===== src/rtl/dec3x8_seq.sv =====
// -----------------------------------------------------------------------------
// dec3x8_seq
//   Sequenced 3-to-8 decoder. A load in IDLE captures a start code, a mode and
//   a dwell count. In single-decode mode the code is presented on a one-hot
//   output for hold+1 cycles. In walk mode all eight codes starting at the
//   captured one are presented in turn, each for hold+1 cycles. A normal
//   finish produces a one-cycle done pulse. Dropping E while busy aborts the
//   operation without a done pulse.
//
// Ports
//   clk     in   1       sole clock, rising edge
//   rst     in   1       asynchronous reset, active high
//   E       in   1       block enable (0 aborts / keeps idle)
//   A       in   3       start code to decode
//   load    in   1       start request, sampled only while idle
//   mode    in   1       0 = single decode, 1 = walk all eight codes
//   hold    in   HOLD_W  dwell: each code held hold+1 cycles
//   Y       out  8       registered one-hot decoded output (zero when idle)
//   code_o  out  3       index of the asserted Y bit
//   busy    out  1       high while an operation is running
//   done    out  1       one-cycle pulse on normal completion
// -----------------------------------------------------------------------------
module dec3x8_seq #(
  parameter int HOLD_W = 4
) (
  input  logic              clk,
  input  logic              rst,
  input  logic              E,
  input  logic [2:0]        A,
  input  logic              load,
  input  logic              mode,
  input  logic [HOLD_W-1:0] hold,
  output logic [7:0]        Y,
  output logic [2:0]        code_o,
  output logic              busy,
  output logic              done
);

  typedef enum logic [1:0] {
    IDLE   = 2'd0,
    DECODE = 2'd1,
    WALK   = 2'd2
  } state_t;

  localparam logic [HOLD_W-1:0] CNT_ONE = 1;

  // One-hot decode of a 3-bit index.
  function automatic logic [7:0] onehot8(input logic [2:0] idx);
    return 8'b0000_0001 << idx;
  endfunction

  // Rotate left by one: bit 7 wraps into bit 0, matching code 7 -> 0.
  function automatic logic [7:0] rotl8(input logic [7:0] v);
    return {v[6:0], v[7]};
  endfunction

  state_t            state_q, state_d;
  logic [7:0]        y_q, y_d;
  logic [2:0]        code_q, code_d;
  logic              busy_q, busy_d;
  logic              done_q, done_d;
  logic [HOLD_W-1:0] cnt_q, cnt_d;
  logic [2:0]        a_q, a_d;
  logic              mode_q, mode_d;
  logic [HOLD_W-1:0] hold_q, hold_d;
  logic [2:0]        code_next;
  logic              last_step;

  // The walk has presented all eight codes once the next code would be the
  // captured start code again; single decode always ends after one code.
  assign code_next = code_q + 3'd1;
  assign last_step = !mode_q || (code_next == a_q);

  always_comb begin
    state_d = state_q;
    y_d     = y_q;
    code_d  = code_q;
    busy_d  = busy_q;
    done_d  = 1'b0;
    cnt_d   = cnt_q;
    a_d     = a_q;
    mode_d  = mode_q;
    hold_d  = hold_q;

    case (state_q)
      IDLE: begin
        y_d    = 8'h00;
        busy_d = 1'b0;
        if (E && load) begin
          a_d     = A;
          mode_d  = mode;
          hold_d  = hold;
          cnt_d   = hold;
          code_d  = A;
          y_d     = onehot8(A);
          busy_d  = 1'b1;
          state_d = mode ? WALK : DECODE;
        end
      end

      DECODE, WALK: begin
        if (!E) begin
          // Abort: drop straight to idle, no done pulse.
          state_d = IDLE;
          y_d     = 8'h00;
          busy_d  = 1'b0;
          cnt_d   = '0;
        end else if (cnt_q != '0) begin
          cnt_d = cnt_q - CNT_ONE;
        end else if (last_step) begin
          state_d = IDLE;
          y_d     = 8'h00;
          busy_d  = 1'b0;
          done_d  = 1'b1;
        end else begin
          code_d = code_next;
          y_d    = rotl8(y_q);
          cnt_d  = hold_q;
        end
      end

      default: begin
        state_d = IDLE;
        y_d     = 8'h00;
        busy_d  = 1'b0;
        cnt_d   = '0;
      end
    endcase
  end

  always_ff @(posedge clk or posedge rst) begin
    if (rst) begin
      state_q <= IDLE;
      y_q     <= 8'h00;
      code_q  <= 3'd0;
      busy_q  <= 1'b0;
      done_q  <= 1'b0;
      cnt_q   <= '0;
      a_q     <= 3'd0;
      mode_q  <= 1'b0;
      hold_q  <= '0;
    end else begin
      state_q <= state_d;
      y_q     <= y_d;
      code_q  <= code_d;
      busy_q  <= busy_d;
      done_q  <= done_d;
      cnt_q   <= cnt_d;
      a_q     <= a_d;
      mode_q  <= mode_d;
      hold_q  <= hold_d;
    end
  end

  assign Y      = y_q;
  assign code_o = code_q;
  assign busy   = busy_q;
  assign done   = done_q;

endmodule


===== config.mk =====
export PLATFORM = asap7
export DESIGN_NAME = dec3x8_seq
export DESIGN_NICKNAME = d
export VERILOG_FILES = /design/src/rtl/dec3x8_seq.sv
export SDC_FILE = /design/constraint.sdc
export NUM_CORES = 1
export LEC_CHECK = 0
export ABC_AREA = 1
export ABC_CLOCK_PERIOD_IN_PS = 290
export BUFFER_PORTS_ARGS = -buffer_cell BUFx2_ASAP7_75t_R
export CORE_ASPECT_RATIO = 0.6
export CORE_MARGIN = 2
export CORE_UTILIZATION = 43
export CORNER = BC
export CTS_CLUSTER_SIZE = 12
export DETAILED_ROUTE_END_ITERATION = 8
export RECOVER_POWER = 50
export SYNTH_ARGS = -nofsm -noshare
export SYNTH_HDL_FRONTEND = slang
export SYNTH_SLANG_ARGS = --single-unit

===== constraint.sdc =====
# times in ps, capacitances in fF
create_clock -name clk -period 290 [get_ports clk]
set_clock_uncertainty 15 [all_clocks]
set_input_delay 43.5 -clock clk [delete_from_list [all_inputs] [get_ports clk]]
set_output_delay 43.5 -clock clk [all_outputs]
set_load 5 [all_outputs]

* Word-level counts from Yosys, hierarchy flattened *
Cells that the tools add are included.

word-level totals
  register bits after elaboration = 27
  output and inout bits = 13

operators by class
  add/subtract/negate cells = 2
  equality and inequality tests = 10
  shift operators = 1
  mux-type cells = 30
  reductions and logical operators = 12

operators by type and width
  kind                 count
  $mux 8               4
  $mux 4               4
  $pmux 8 s2           1
  $mux 3               4
  $mux 2               5
  $mux 1               8
  $ne 2x2->1 const B   4
  $pmux 4 s2           1
  $shl 1x3->8 const A  1
  $ne 3x3->1 const B   2
  $pmux 3 s2           1
  $reduce_and 2->1     3
  $reduce_and 5->1     1
  $ne 4x4->1 const B   1
  $pmux 2 s2           1
  $reduce_bool 4->1    1
  $sub 4x1->4 const B  1
  $add 3x1->3 const B  1
  $eq 3x3->1           1
  $reduce_and 3->1     1
  $eq 2x1->1 const B   1
  $eq 2x2->1 const B   1
  $logic_not 2->1      1
  $pmux 1 s2           1
  5 further kinds      5

* Depth between registers and ports, before layout *
Gate-level depths: netlist of the first run.

  word-level depth = 7
  depth in mapped cells = 9
  depth with buffers taken out = 8

* Worst setup path before layout of the first run *
OpenSTA, ideal clock, no wires.

  kind = register to register
  start = register code_q[2] (netlist: code_o[2])
  end = register cnt_q[0]
  setup time = 15.6 ps
  data arrival time = 176.6 ps
  required time = 259.4 ps
  path slack = 82.8 ps
  stages on the path, launching flop included = 9
  clock period less this slack = 207.2 ps
  path through = DFFASRHQNx1 INVx2 NAND2x1 AOI21x1 NOR2x1 AOI21x1 OAI21x1 NAND2x1 OAI21x1

between the ends
  word-level cells in the longest chain between the ends = 5

ends and longest elaborated chain
  item                        RTL line  RTL
  start: declaration          59        logic [2:0] code_q, code_d;
  start signal: assignment    145       code_q <= code_d;
  $add 3x1->3                 71        assign code_next = code_q + 3'd1;
  $eq 3x3->1                  72        assign last_step = !mode_q || (code_next == a_q);
  $logic_or 1x1->1            72
  $ne 4x4->1 (no line)        -
  $reduce_and 2->1 (no line)  -
  end signal: assignment      148       cnt_q <= cnt_d;
  end: declaration            62        logic [HOLD_W-1:0] cnt_q, cnt_d;

Every way passes these cells.
A chain may end at the register's enable or synchronous reset.

* Worst setup path in the final report of the first run *
  start = register code_q[0] (netlist: code_o[0])
  end = register cnt_q[1]

Same word-level chain as after synthesis.

==> impl_metrics.csv, run 1 <==
group,metric,value,unit
sta,rsz0062_at_grt,"no",
yosys,synth_cell_type_count,23,
yosys,synthTopCellsByCount,"INVx1, DFFASRHQNx1, NAND2x1, OAI21x1, AO21x1",
finish,multiInputGateArea,13.2,sq um
power,leakage,14.3,nW
clock_network,cts_tree,"built",
route,routed_wl,498,um
sta,fin_tns_setup,0,ps
floorplan,num_io_pins,25,
finish,antennaDiodeCount,0,
yosys,ys.flop_type,"DFFASRHQNx1",
flow_run,maxCapViolCount,0,
sta,slew_viol_final,0,
worst_setup_path,arrival,252,ps
clock_network,cts_resized,0,
route,first_pass_iters,2,
finish,layout.cells.non_filler,290,
outcome,outcome,"complete, no violations",
place,dp_slack,54.1,ps
worst_setup_path,start_kind,"flop",
yosys,ys_warn_count,1,
floorplan,start_util,45.9,%
finish,drive_above_1_share,19.8,%
sta,finalCritPeriodShare,83.6,%
worst_setup_path,crit_required,299,ps
sta,worst_pin_slew,170,ps
finish,seqCellArea,10.2,sq um
route,drtIter0Drc,39,
finish,stdcell_area,30.0,sq um
place,place_congestion,0.557,
grt,grt_most_used_layer,"M2",
place,io_buffers,24,
grt,grtUsagem2,12.0,%
finish,fillers,330,
route,via_per_inst,6.11,
floorplan,core,56.0,sq um
place,dpl.cell_count,283,
grt,grt_pass1_wl,800,um
yosys,syn_avg_cell_area,0.132,sq um
sta,period_needed,243,ps
power,vdd_drop_max,7.71,mV
clock_network,clk_pin_slew,33,ps
place,dp_hpwl,400,um
sta,clock.fmax,4120,MHz
finish,syn2layout_area_growth,16.4,%
floorplan,design.die.area,140,sq um
clock_network,cts_made_buffers,3,
worst_setup_path,cpPeakStageDelay,77,ps
power,power_density,15900,mW/mm^2
yosys,async_flop_share,100,%
worst_setup_path,end_kind,"flop",
yosys,synth_seq_cells,27,
grt,use_m3,6.84,%
worst_setup_path,ff2ff_setup_slack,47,ps
yosys,synth.most_common_cell,"INVx1",
worst_setup_path,critPathKind,"flop to flop",
yosys,synth_top_area_share,39.8,%
yosys,synth-seq-area-share,39.8,%
finish,fin_nets,261,
sta,fin_hold_ws,2.42,ps
grt,grt_remaining_overflow,0,
route,m2Wirelength,237,um
grt,use_m4,2.26,%
clock_network,ctsRootBufferMaster,"BUFx2",
yosys,syn-cell-area,25.7,sq um
sta,relSlewSlack,46.9,%
route,dr_wl_m4,46,um
route,route.m3.wl,203,um
clock_network,htreeDepth,1,
floorplan,die_y,9.99,um
grt,grt_use_total,4.44,%
floorplan,chipWidth,14.0,um
floorplan,rows,21,
yosys,syn_inst,195,
clock_network,clk_latency,39,ps
route,wl_per_cell,1.72,um
grt,grt_pass1_vias,1545,
worst_setup_path,cpMaxStageDelayCell,"DFFASRHQNx1",
route,vias,1771,
clock_network,clock_sinks,27,
worst_setup_path,crit_path_cell_trace,"NOR2x2 -> NAND2x1 -> AOI21x1 -> NOR2x1 -> AOI21x1 -> OAI21x1 -> NAND2x1 -> OAI21x1",
place,place_area,29.3,sq um
sta,setup_viol,0,
clock_network,clock_path_buffers,2,
sta,finalHoldViolations,0,
yosys,ys_top_cells_by_area,"DFFASRHQNx1, OAI21x1, NAND2x1, AOI21x1, AO21x1",
sta,fin_ws,47.5,ps
worst_hold_path,hold_path.class,"primary input to flop",
route,drc,0,
grt,grt_max_degree,28,
route,postRouteAntennaNets,0,
worst_setup_path,critPathMaxFanout,8,
yosys,synth_top_area_cell,"DFFASRHQNx1",
==> report_power, final <==
group / leakage [nW] / total [mW] / internal (mW) / switching [mW]
Clock: 0.359 / 0.0806 / 0.0378 / 0.0428
Combinational: 11.1 / 0.226 / 0.0863 / 0.139
Sequential: 2.93 / 0.169 / 0.133 / 0.0361
Total: 14.3 / 0.475 / 0.257 / 0.218
==> state kept, by name, summed over array words and instances, names as in the netlist <==
register	count
code_o	3
a_q	3
cnt_q	4
hold_q	4
Y	8
done	1
busy	1
state_q	2
mode_q	1
==> worst max-delay path, delay by kind of cell (launching register included) <==
family | cells | cell delay [ps]
DFF | 1 | 77
and+or+nand+nor | 4 | 62
AOI/OAI and AO/OA | 4 | 71
==> kinds of logic after synthesis <==
| kind of cell | Yosys count | share of synthesized area, % |
|---|---|---|
| flip-flops | 27 | 39.8 |
| buffers and inverters | 41 | 8.50 |
| XOR/XNOR | 5 | 3.23 |
| AND/OR/NAND/NOR | 59 | 22.2 |
| other | 1 | 0.170 |
| AO/OA/AOI/OAI | 62 | 26.2 |
==> layer usage <==
layer	up-vias	part of all wire [%]
M7	-	0
M1	698	-
M5	0	2.0
M3	80	41
M6	0	0
M2	982	48
M4	11	9.2
==> through the flow <==
step           total power [mW]  util, %
2_1_floorplan             0.378        -
3_3_place_gp              0.398     52.4
3_5_place_dp              0.398     52.4
4_1_cts                   0.478     53.2
5_1_grt                   0.494     53.5
6_report                  0.475     53.5
==> cell usage in the layout, fill, tap and decap left out <==
master	count
AND2x2	4
NOR2x1	15
XOR2x2	3
XOR2x1	1
TIEHIx1	27
OAI21x1	22
AND3x1	9
NAND2x2	2
AO21x1	18
NAND2x1	22
INVx2	2
AOI22x1	3
AND4x1	2
BUFx2	30
INVx1	34
OA21x2	4
NOR2x2	1
DFFASRHQNx1	27
XNOR2x1	1
AND2x4	1
BUFx12	1
NAND3x1	3
BUFx3	1
AOI21x1	15
==> final timing paths <==
kind,from,endpoint,cells after the start
setup reg to reg,code_o[0],cnt_q[1],8
hold reg to reg,busy,busy,2
hold / removal,hold[3],hold_q[3],2
setup / recovery,code_o[0],cnt_q[1],8
min in group asynchronous,rst,hold_q[1],2
max in group asynchronous,rst,cnt_q[2],2
==> timing repair <==
| action | CTS | global route |
|---|---|---|
| endpoints found under the hold margin | 0 | 3 |
| hold buffers | 0 | 3 |
| setup buffers | 0 | 0 |
==> layout make-up <==
type                       count  area share [%]
multi-input combinational    126            44.1
tap                           42            4.09
tie                           27            3.94
clock buffer                   4            1.51
sequential                    27            34.2
timing repair buffer          28            6.86
inverter                      36            5.35
Note: power is estimated with default switching activity, not from simulation.
==> run 2, diff against run 1 <==
Settings changed: ABC_CLOCK_PERIOD_IN_PS 290 to 220, PLACE_DENSITY from default to 0.66.
Clock period 290 ps to 220 ps, I/O delays scaled along.
==> run 2 against run 1 <==
Hold slack better by 0.61 ps. Cell count up 5.9%. Count of clock-buffer cells in the layout unchanged. Register-to-register slack worse by 40 ps. Cell area up 5.5%. Worst setup slack worse by 40 ps. Global-route usage about the same. Sequential cell count unchanged. Maximum frequency up 14%. Clock power up 34%. Combinational power up 56%. Sequential power up 18%.
==> impl_metrics.csv, run 2 (synthesized netlist as in run 1, its figures left out) <==
group,metric,value,unit
floorplan,chipWidth,14.0,um
worst_hold_path,hold_path_end,"hold_q[2]",
power,p_seq_share,30.1,%
worst_hold_path,whs_path_depth,3,
flow_run,maxCapViolCount,0,
outcome,outcome,"complete, no violations",
finish,drive_above_1_share,25.3,%
sta,worst_pin_slew,86.5,ps
floorplan,rows,21,
clock_network,clock_path_buffers,2,
worst_setup_path,timing.rr.end,"cnt_q[0]",
worst_setup_path,crit_required,231,ps
clock_network,ctsRootBufferMaster,"BUFx2",
worst_setup_path,path_delay_family,"compound AO/OA/AOI/OAI gates",
place,dp_slack,7.65,ps
sta,rsz0062_at_grt,"no",
clock_network,cts_tree,"built",
worst_setup_path,ff2ff_path_depth,8,
route,wl_per_cell,1.63,um
sta,fin_ws,7.90,ps
worst_setup_path,end_kind,"flop",
worst_setup_path,cpMaxStageDelayCell,"DFFASRHQNx1",
grt,grt_pass1_wl,811,um
worst_setup_path,critPathKind,"flop to flop",
grt,grt_remaining_overflow,0,
route,drtIter0Drc,23,
place,place_congestion,0.540,
sta,slew_viol_final,0,
place,dp_hpwl,403,um
sta,finalCritPeriodShare,96.4,%
sta,fin_tns_setup,0,ps
power,p_sw,297,uW
floorplan,design.die.area,140,sq um
worst_setup_path,r2r_start,"code_o[0]",
clock_network,clk_latency,39,ps
worst_hold_path,hold_path.class,"primary input to flop",
power,pwr-share-comb,53.5,%
power,internal_power,363,uW
finish,mostFrequentLayoutCells,"BUFx2, INVx1, DFFASRHQNx1, TIEHIx1",
grt,grt_max_degree,28,
power,p_clk_share,16.4,%
floorplan,num_io_pins,25,
power,switching_share,45.0,%
route,postRouteAntennaNets,0,
route,routed_wl,500,um
worst_setup_path,cpPeakStageDelay,47,ps
worst_setup_path,start_kind,"flop",
clock_network,cts_made_buffers,3,
worst_setup_path,arrival,223,ps
route,via_per_inst,6.01,
route,first_pass_iters,3,
finish,antennaDiodeCount,0,
floorplan,start_util,45.9,%
worst_setup_path,critPathMaxFanout,8,
finish,fin_nets,278,
sta,clock.fmax,4710,MHz
finish,fillers,338,
finish,final_common_cell,"BUFx2",
worst_setup_path,crit_path_cell_trace,"BUFx6f -> XOR2x1 -> NAND2x2 -> AOI21x1 -> AOI21x1 -> OAI21x1 -> BUFx3 -> OAI21x1",
clock_network,htreeDepth,1,
sta,relSlewSlack,73.0,%
worst_hold_path,hp-start,"hold[2]",
place,dpl.cell_count,292,
power,leakage,15.7,nW
floorplan,core,56.0,sq um
sta,period_needed,212,ps
worst_setup_path,ff2ff_setup_slack,8,ps
floorplan,die_y,9.99,um
power,vdd_drop_max,10.1,mV
route,vias,1846,
sta,finalHoldViolations,0,
clock_network,clk_pin_slew,36,ps
route,drc,0,
power,power_density,20900,mW/mm^2
finish,largest_reg_flops,8,
grt,grt_use_total,4.45,%
clock_network,clock_sinks,27,
place,io_buffers,24,
sta,setup_viol,0,
finish,syn2layout_area_growth,22.8,%
worst_setup_path,crit_buf_inv,2,
grt,grt_pass1_vias,1656,
finish,layout.cells.non_filler,307,
-- run 2: through the flow --
step                      power, mW  cell area, sq um  hold WS [ps]  util [%]
after global routing          0.687              31.6         0.934      56.4
after global placement        0.548              30.3          31.9      54.0
after CTS                     0.659              31.2          1.03      55.7
final                         0.661              31.6          3.04      56.4
after detailed placement      0.549              30.3          31.7      54.0
after floorplan               0.498              26.9          20.9         -
-- run 2: cell type report --
cell class	count	area (sq um)	share of cell area [%]
tap	42	1.22	3.88
inverter	36	1.60	5.08
timing repair buffer	45	3.57	11.3
tie	27	1.18	3.74
clock buffer	4	0.452	1.43
sequential	27	10.2	32.4
multi-input combinational	126	13.3	42.2
-- run 2: worst max-delay path by stage --
stage                end  slack [ps]  cells after the start      start
2_1_floorplan   cnt_q[0]          13                      8  code_o[2]
6_report        cnt_q[0]           8                      8  code_o[0]
5_1_grt        code_o[2]         0.4                      9  code_o[0]
4_1_cts             Y[0]           2                      8  code_o[1]
3_3_place_gp        Y[2]          12                      8  code_o[1]
3_5_place_dp        Y[1]           8                      8  code_o[1]
-- run 2: power by group through the flow --
stage / combinational (mW) / sequential (mW) / clock (mW)
after global placement: 0.345 / 0.203 / 0
final: 0.353 / 0.199 / 0.108
after floorplan: 0.294 / 0.204 / 0
after CTS: 0.349 / 0.199 / 0.110
after global routing: 0.370 / 0.201 / 0.115
after detailed placement: 0.346 / 0.204 / 0
-- run 2: routing by layer --
layer  GRT usage [%]  vias to the layer above  wire length, um
M1                 -                      733                -
M2              11.3                     1005              225
M3              7.79                       95              214
M4              1.89                       13               50
M5             0.681                        0               10
M6                 0                        0                0
M7                 0                        -                0
-- run 2: worst min-delay path: stages --
cell and delay [ps]:
BUFx2 10, BUFx2 14, AO21x1 15
-- run 2: what timing repair did --
item	4_1_cts	5_1_grt
resized for setup	0	1
endpoints found under the setup margin	0	12
hold endpoints to repair	35	1
hold buffers	7	1
setup buffers	0	3
